===== config.mk =====
export PLATFORM = asap7
export DESIGN_NAME = build_packet
export DESIGN_NICKNAME = d
export VERILOG_FILES = /design/src/rtl/build_packet.sv
export SDC_FILE = /design/constraint.sdc
export NUM_CORES = 1
export LEC_CHECK = 0
export ABC_CLOCK_PERIOD_IN_PS = 852
export BUFFER_PORTS_ARGS = -buffer_cell BUFx4_ASAP7_75t_R
export CAP_MARGIN = 20
export CORE_MARGIN = 1
export CORE_UTILIZATION = 40
export CORNER = TC
export DETAILED_ROUTE_END_ITERATION = 8
export GPL_TIMING_DRIVEN = 0
export PLACE_DENSITY = 0.62
export RECOVER_POWER = 100
export SYNTH_ARGS = -nofsm -noshare
export SYNTH_HDL_FRONTEND = slang
export SYNTH_SLANG_ARGS = --single-unit
export TNS_END_PERCENT = 1

===== constraint.sdc =====
# times in ps, capacitances in fF
create_clock -name clock -period 852 [get_ports clock]
set_clock_uncertainty 5 [all_clocks]
set_input_delay 255.6 -clock clock [delete_from_list [all_inputs] [get_ports clock]]
set_output_delay 255.6 -clock clock [all_outputs]
set_load 0.5 [all_outputs]

===== src/rtl/build_packet.sv =====
// Serialises one packet (dest, src, len, payload, XOR checksum) onto a 16-bit
// valid/ready link, fetching payload words from a local RAM with 1-cycle latency.
module build_packet #(
  parameter int WORD_WIDTH = 16,
  parameter int LEN_WIDTH  = 4
) (
  input  logic                  clock,
  input  logic                  nrst,
  input  logic                  en,
  input  logic                  start,
  input  logic [WORD_WIDTH-1:0] MY_NODE_ID,
  input  logic [WORD_WIDTH-1:0] destinationID,
  input  logic [LEN_WIDTH-1:0]  payload_len,
  output logic                  rd_en,
  output logic [LEN_WIDTH-1:0]  rd_addr,
  input  logic [WORD_WIDTH-1:0] rd_data,
  output logic [WORD_WIDTH-1:0] tx_data,
  output logic                  tx_valid,
  input  logic                  tx_ready,
  output logic                  busy,
  output logic                  done
);

  typedef enum logic [2:0] {
    S_ARM, S_IDLE, S_HDR, S_FETCH, S_LOAD, S_PAY, S_CSUM
  } state_t;

  typedef struct packed {
    logic [WORD_WIDTH-1:0] dest;
    logic [WORD_WIDTH-1:0] src;
    logic [LEN_WIDTH-1:0]  len;
  } hdr_t;

  localparam logic [LEN_WIDTH-1:0] ONE = LEN_WIDTH'(1);

  state_t                state, state_n;
  hdr_t                  hdr_q, hdr_n;
  logic [1:0]            cnt, cnt_n;
  logic [LEN_WIDTH-1:0]  idx, idx_n;
  logic [WORD_WIDTH-1:0] csum, csum_n;
  logic [WORD_WIDTH-1:0] tx_data_n;
  logic                  tx_valid_n, rd_en_n, busy_n, done_n;
  logic [LEN_WIDTH-1:0]  rd_addr_n;
  logic                  xfer;

  assign xfer = tx_valid & tx_ready;

  always_ff @(posedge clock or negedge nrst) begin
    if (!nrst) begin
      state    <= S_ARM;
      hdr_q    <= '0;
      cnt      <= '0;
      idx      <= '0;
      csum     <= '0;
      tx_data  <= '0;
      tx_valid <= 1'b0;
      rd_en    <= 1'b0;
      rd_addr  <= '0;
      busy     <= 1'b0;
      done     <= 1'b0;
    end else begin
      state    <= state_n;
      hdr_q    <= hdr_n;
      cnt      <= cnt_n;
      idx      <= idx_n;
      csum     <= csum_n;
      tx_data  <= tx_data_n;
      tx_valid <= tx_valid_n;
      rd_en    <= rd_en_n;
      rd_addr  <= rd_addr_n;
      busy     <= busy_n;
      done     <= done_n;
    end
  end

  // Every output is computed one cycle ahead here and registered above.
  always_comb begin
    state_n    = state;
    hdr_n      = hdr_q;
    cnt_n      = cnt;
    idx_n      = idx;
    csum_n     = csum;
    tx_data_n  = tx_data;
    tx_valid_n = tx_valid;
    rd_en_n    = 1'b0;
    rd_addr_n  = rd_addr;
    busy_n     = busy;
    done_n     = done;
    case (state)
      S_ARM: begin
        if (en) begin
          done_n  = 1'b0;
          state_n = S_IDLE;
        end
      end
      S_IDLE: begin
        if (start) begin
          hdr_n      = '{dest: destinationID, src: MY_NODE_ID, len: payload_len};
          csum_n     = '0;
          idx_n      = '0;
          cnt_n      = '0;
          busy_n     = 1'b1;
          tx_valid_n = 1'b1;
          tx_data_n  = destinationID;
          state_n    = S_HDR;
        end
      end
      S_HDR: begin
        if (xfer) begin
          csum_n = csum ^ tx_data;
          case (cnt)
            2'd0: begin
              tx_data_n = hdr_q.src;
              cnt_n     = 2'd1;
            end
            2'd1: begin
              tx_data_n = {{(WORD_WIDTH-LEN_WIDTH){1'b0}}, hdr_q.len};
              cnt_n     = 2'd2;
            end
            default: begin
              if (hdr_q.len == '0) begin
                tx_data_n = csum ^ tx_data;
                state_n   = S_CSUM;
              end else begin
                // Drop valid before the read so the RAM is never read mid-word.
                tx_valid_n = 1'b0;
                rd_en_n    = 1'b1;
                rd_addr_n  = idx;
                state_n    = S_FETCH;
              end
            end
          endcase
        end
      end
      S_FETCH: state_n = S_LOAD;
      S_LOAD: begin
        tx_data_n  = rd_data;
        tx_valid_n = 1'b1;
        state_n    = S_PAY;
      end
      S_PAY: begin
        if (xfer) begin
          csum_n = csum ^ tx_data;
          if (idx == hdr_q.len - ONE) begin
            tx_data_n = csum ^ tx_data;
            state_n   = S_CSUM;
          end else begin
            idx_n      = idx + ONE;
            tx_valid_n = 1'b0;
            rd_en_n    = 1'b1;
            rd_addr_n  = idx + ONE;
            state_n    = S_FETCH;
          end
        end
      end
      S_CSUM: begin
        if (xfer) begin
          tx_valid_n = 1'b0;
          busy_n     = 1'b0;
          done_n     = 1'b1;
          state_n    = S_ARM;
        end
      end
      default: state_n = S_ARM;
    endcase
  end

endmodule


# After elaboration in Yosys (flattened, before gate mapping)
# Cells that the tools add are included.
[classes]
n_addsub = 2
eq_ne = 20
n_mux = 49
bitwise = 2
n_reduce_logical = 23
[op_table]
columns = ["op", "n"]
rows = [
  ["$mux 16", 7],
  ["$pmux 16 s2", 2],
  ["$pmux 16 s4", 1],
  ["$mux 3", 8],
  ["$mux 4", 6],
  ["$pmux 3 s7", 1],
  ["$ne 2x2->1 const B", 9],
  ["$reduce_and 6->1", 3],
  ["$pmux 4 s2", 2],
  ["$xor 16x16->16", 1],
  ["$mux 1", 14],
  ["$reduce_bool 2->1", 6],
  ["$eq 3x3->1 const B", 3],
  ["$reduce_and 3->1", 3],
  ["$pmux 2 s2", 2],
  ["$reduce_and 4->1", 2],
  ["$reduce_and 8->1", 1],
  ["$eq 3x2->1 const B", 2],
  ["$pmux 1 s2", 3],
  ["$pmux 1 s5", 1],
  ["$reduce_bool 5->1", 1],
  ["$add 4x1->4 const B", 1],
  ["$eq 4x4->1", 1],
  ["$logic_not 4->1", 1],
  ["13 further kinds", 15],
]
[totals]
regBits = 69
input_bits = 57
output_inout_bits = 24
elab_cells = 108

# Depth between registers and ports, before layout
[depth]
depth_word = 5
mapped_depth = 9
ltp_nobuf = 6

# Worst setup path after synthesis
# No wires, ideal clock.
[synth_path]
path_kind = "input-to-reg"
start = "input tx_ready"
end = "register csum[10]"
setup_ps = 18.9
arrival_time_ps = 461.3
required_ps = 828.1
setup_slack_ps = 366.9
path_stages = 8
path_buffers = 2
path_cell_list = "INVx1 -> OR3x1 -> AO32x2 -> OR3x1 -> BUFx3 -> BUFx6f -> OAI21x1 -> OA21x2"
[synth_via]
elab_chain_len = 3
[synth_lines]
columns = ["element", "line", "rtl"]
rows = [
  ["start, declared", "19", "input logic tx_ready,"],
  ["$and 1x1->1", "46", "assign xfer = tx_valid & tx_ready;"],
  ["$ne 2x1->1 (no source line)", "--", ""],
  ["$reduce_and 3->1 (no source line)", "--", ""],
  ["end signal, assigned", "66", "csum <= csum_n;"],
  ["end, declared", "40", "logic [WORD_WIDTH-1:0] csum, csum_n;"],
]
# No other way between the ends.
# A chain may end at the register's enable or synchronous reset.

# Worst setup path in the final report
[layout_path]
start = "input tx_ready"
end = "register csum[15]"
# The elaborated chain is that of the path after synthesis.

==> impl_metrics.yaml <==
status:
  status: "complete, but fails checks"
  violations: "slew limit"
placed_design:
  place_ws_ps: 325
  portBuffers: 80
  placedCellCount: 667
  gp_congestion: 0.575
  dp_hpwl_microns: 1060
timing:
  relSlewSlack_pct: -2.51
  fmax_mhz: 2020
  setup_viol: 0
  finalMaxSlewViolations: 36
  max_slew.worst_pin.slew_ps: 328
  hold_viol: 0
  min_period_over_period_pct: 58.0
  period_minus_slack_ps: 494
  setup_ws_ps: 358
  rsz0062_at_grt: "false"
  fin_setup_tns_ps: 0
clock_network:
  insertion_delay_ps: 63
  cts.sinks: 69
  cts_buffer_depth: 2
  cts_made_buffers: 9
  h-tree-depth: 3
  cts_tree: "done"
  cts_resized: 0
  postCtsHoldBufs: 0
  root_buffer: "BUFx4"
  clkTransAtPathRegs_ps: 23
  postCtsSetupRepairBufs: 0
floorplanning:
  ios: 81
  fp-row-count: 46
  die_area_sq_um: 210
  fp.dieW_microns: 14.5
  start_util_pct: 40.3
  die_h_microns: 14.5
  core_area_sq_um: 155
global_routing:
  grt_max_degree: 70
  grt_pass1_vias: 4316
  grt_pass1_wl_microns: 2200
  groute.usage.overall_pct: 8.38
  overflow: 0
critical_path:
  cp-start-kind: "primary input"
  critPathMaxFanout: 10
  worstSetupPathType: "in2reg"
  arrival_ps: 535
  endpoint_kind: "flop"
  cp_data_required_time_ps: 893
yosys:
  syn_area_per_cell_sq_um: 0.146
  synthCells: 427
  seq_area_frac_synth_pct: 41.8
  yosysUniqueCellTypes: 37
  synthFlopType: "DFFASRHQNx1"
  syn-cell-area_sq_um: 62.5
  ys_warn_count: 1
  ys_seq_elements: 69
  synthArstFlopShare_pct: 100
route:
  routed_wl_microns: 1410
  ant_nets: 0
  avgRoutedWirePerCell_microns: 2.07
  drtIter0Drc: 127
  drcViolationCount: 0
  via_count: 4740
  dr.pass1.iters: 4
  viasPerCell: 6.94
power_and_ir_drop:
  total_power_w: 0.000702
  power_density_nw_per_um2: 9070
  peakVddDrop_uv: 2010
  p_leak_nw: 53.0
layout:
  fillers: 848
  num_antenna_cells: 0
  drive_gt1_share_pct: 34.9
  nets: 643
  fin_cells: 683
  final-seq-area_sq_um: 26.2
  area_growth_pct: 23.8
  multi_input_comb_area_sq_um: 31.7
worst_hold_path:
  hold_path.class: "reg2reg"
job:
  drv_cap: 0
## state kept, by name, summed over array words and instances (netlist names)
name and cells:
hdr_q 20, csum 16, tx_data 16, idx 4, rd_addr 4, state 3, cnt 2, busy 1
done 1, rd_en 1, tx_valid 1
## final timing paths
| check | startpoint | endpoint | slack, ps | depth (start not counted) |
|---|---|---|---|---|
| setup / recovery | tx_ready | csum[15]$_DFFE_PN0P_ | 358 | 9 |
| hold / removal | rd_addr[0]$_DFFE_PN0P_ | rd_addr[0]$_DFFE_PN0P_ | 51 | 1 |
| setup reg to reg | state[1]$_DFFE_PN0P_ | csum[15]$_DFFE_PN0P_ | 464 | 8 |
| hold reg to reg | rd_addr[0]$_DFFE_PN0P_ | rd_addr[0]$_DFFE_PN0P_ | 51 | 1 |
| max in group asynchronous | nrst | csum[4]$_DFFE_PN0P_ | 527 | 1 |
| min in group asynchronous | nrst | rd_addr[0]$_DFFE_PN0P_ | 239 | 1 |
## placed cells by master (no fill, tap or decap), types with 2 or more instances in the layout
master / count
BUFx4: 88
DFFASRHQNx1: 69
TIEHIx1: 69
AO21x1: 50
INVx1: 39
NOR2x1: 39
OA21x2: 30
NAND2x1: 22
BUFx2: 21
OAI21x1: 21
XNOR2x2: 19
OA211x2: 18
AOI21x1: 17
AOI221x1: 13
OR3x1: 11
AND3x1: 8
OR4x1: 6
AO32x1: 5
BUFx3: 4
AND2x2: 4
AND4x1: 4
OR2x2: 4
BUFx6f: 3
OA22x2: 3
INVx3: 3
XNOR2x1: 2
NAND3x1: 2
INVx2: 2
AND2x4: 2
AND5x1: 2
## layer usage
metal,track usage (%),routed length [microns],part of all wire (%),up-vias
M7,0,0,0,-
M4,2.19,126,8.9,86
M5,4.52,97,6.9,0
M3,15.1,646,46,298
M1,-,-,-,1735
M6,0,0,0,0
M2,19.7,544,38,2621
## Yosys cell counts, types with 3 or more instances
| master | instances | area share [%] |
|---|---|---|
| NAND2x1 | 22 | 3.1 |
| BUFx3 | 5 | 0.70 |
| OA21x2 | 30 | 4.9 |
| AND3x1 | 8 | 1.1 |
| OA22x2 | 3 | 0.70 |
| INVx1 | 39 | 2.7 |
| OAI21x1 | 21 | 3.9 |
| OA211x2 | 18 | 3.4 |
| XNOR2x2 | 19 | 4.9 |
| BUFx2 | 16 | 1.9 |
| AOI221x1 | 13 | 4.2 |
| AND4x1 | 4 | 0.65 |
| AND2x2 | 4 | 0.56 |
| OR3x1 | 11 | 1.5 |
| NOR2x1 | 39 | 5.5 |
| AO21x1 | 50 | 7.0 |
| AOI21x1 | 17 | 3.2 |
| OR4x1 | 6 | 0.98 |
| OR2x2 | 4 | 0.56 |
| AO32x1 | 4 | 0.75 |
| DFFASRHQNx1 | 69 | 42 |
| BUFx6f | 5 | 1.2 |
## report_power, final
group / internal, W / leakage [nW] / switching (W) / total [W]
sequential: 0.000165 / 12.1 / 0.0000569 / 0.000222
combinational: 0.000219 / 38.9 / 0.000196 / 0.000415
clock: 0.0000277 / 1.91 / 0.0000366 / 0.0000643
## per-stage QoR
step                area [sq um]  util (%)  hold slack (ps)
finish                      77.4      49.9             51.2
global route                77.4      49.9             53.8
CTS                         77.9      50.3             51.4
detailed placement          76.3      49.3             52.1
global placement            76.3      49.3             51.5
floorplan                   65.5         -             49.8
## cell families (layout without fill, tap and decap cells)
group	Yosys count	count (layout)	synth area share (%)
other	1	69	0.0700
DFF	69	69	41.8
xor gates and xnor gates	22	22	5.69
and+or+nand+nor	105	105	16.1
AOI/OAI and AO/OA	162	162	29.4
buffers and inverters	68	164	6.83
## critical path: stages
cell and delay [ps]:
BUFx4 21, INVx1 13, OR3x1 36, AO32x1 50, OR3x1 34, BUFx2 31, BUFx2 46, OAI21x1 18
OA21x2 24
## layout make-up
cell class              instances  area share, %
well taps                      92           3.47
clock inverters                 5          0.528
flip-flops and latches         69           33.8
repair buffers                 80           10.5
clock buffers                  11           1.55
tie cells                      69           3.90
plain buffers                  27           2.96
multi-input cells             289           40.9
inverters                      41           2.36
No activity file was read; power rests on OpenSTA's default activity.
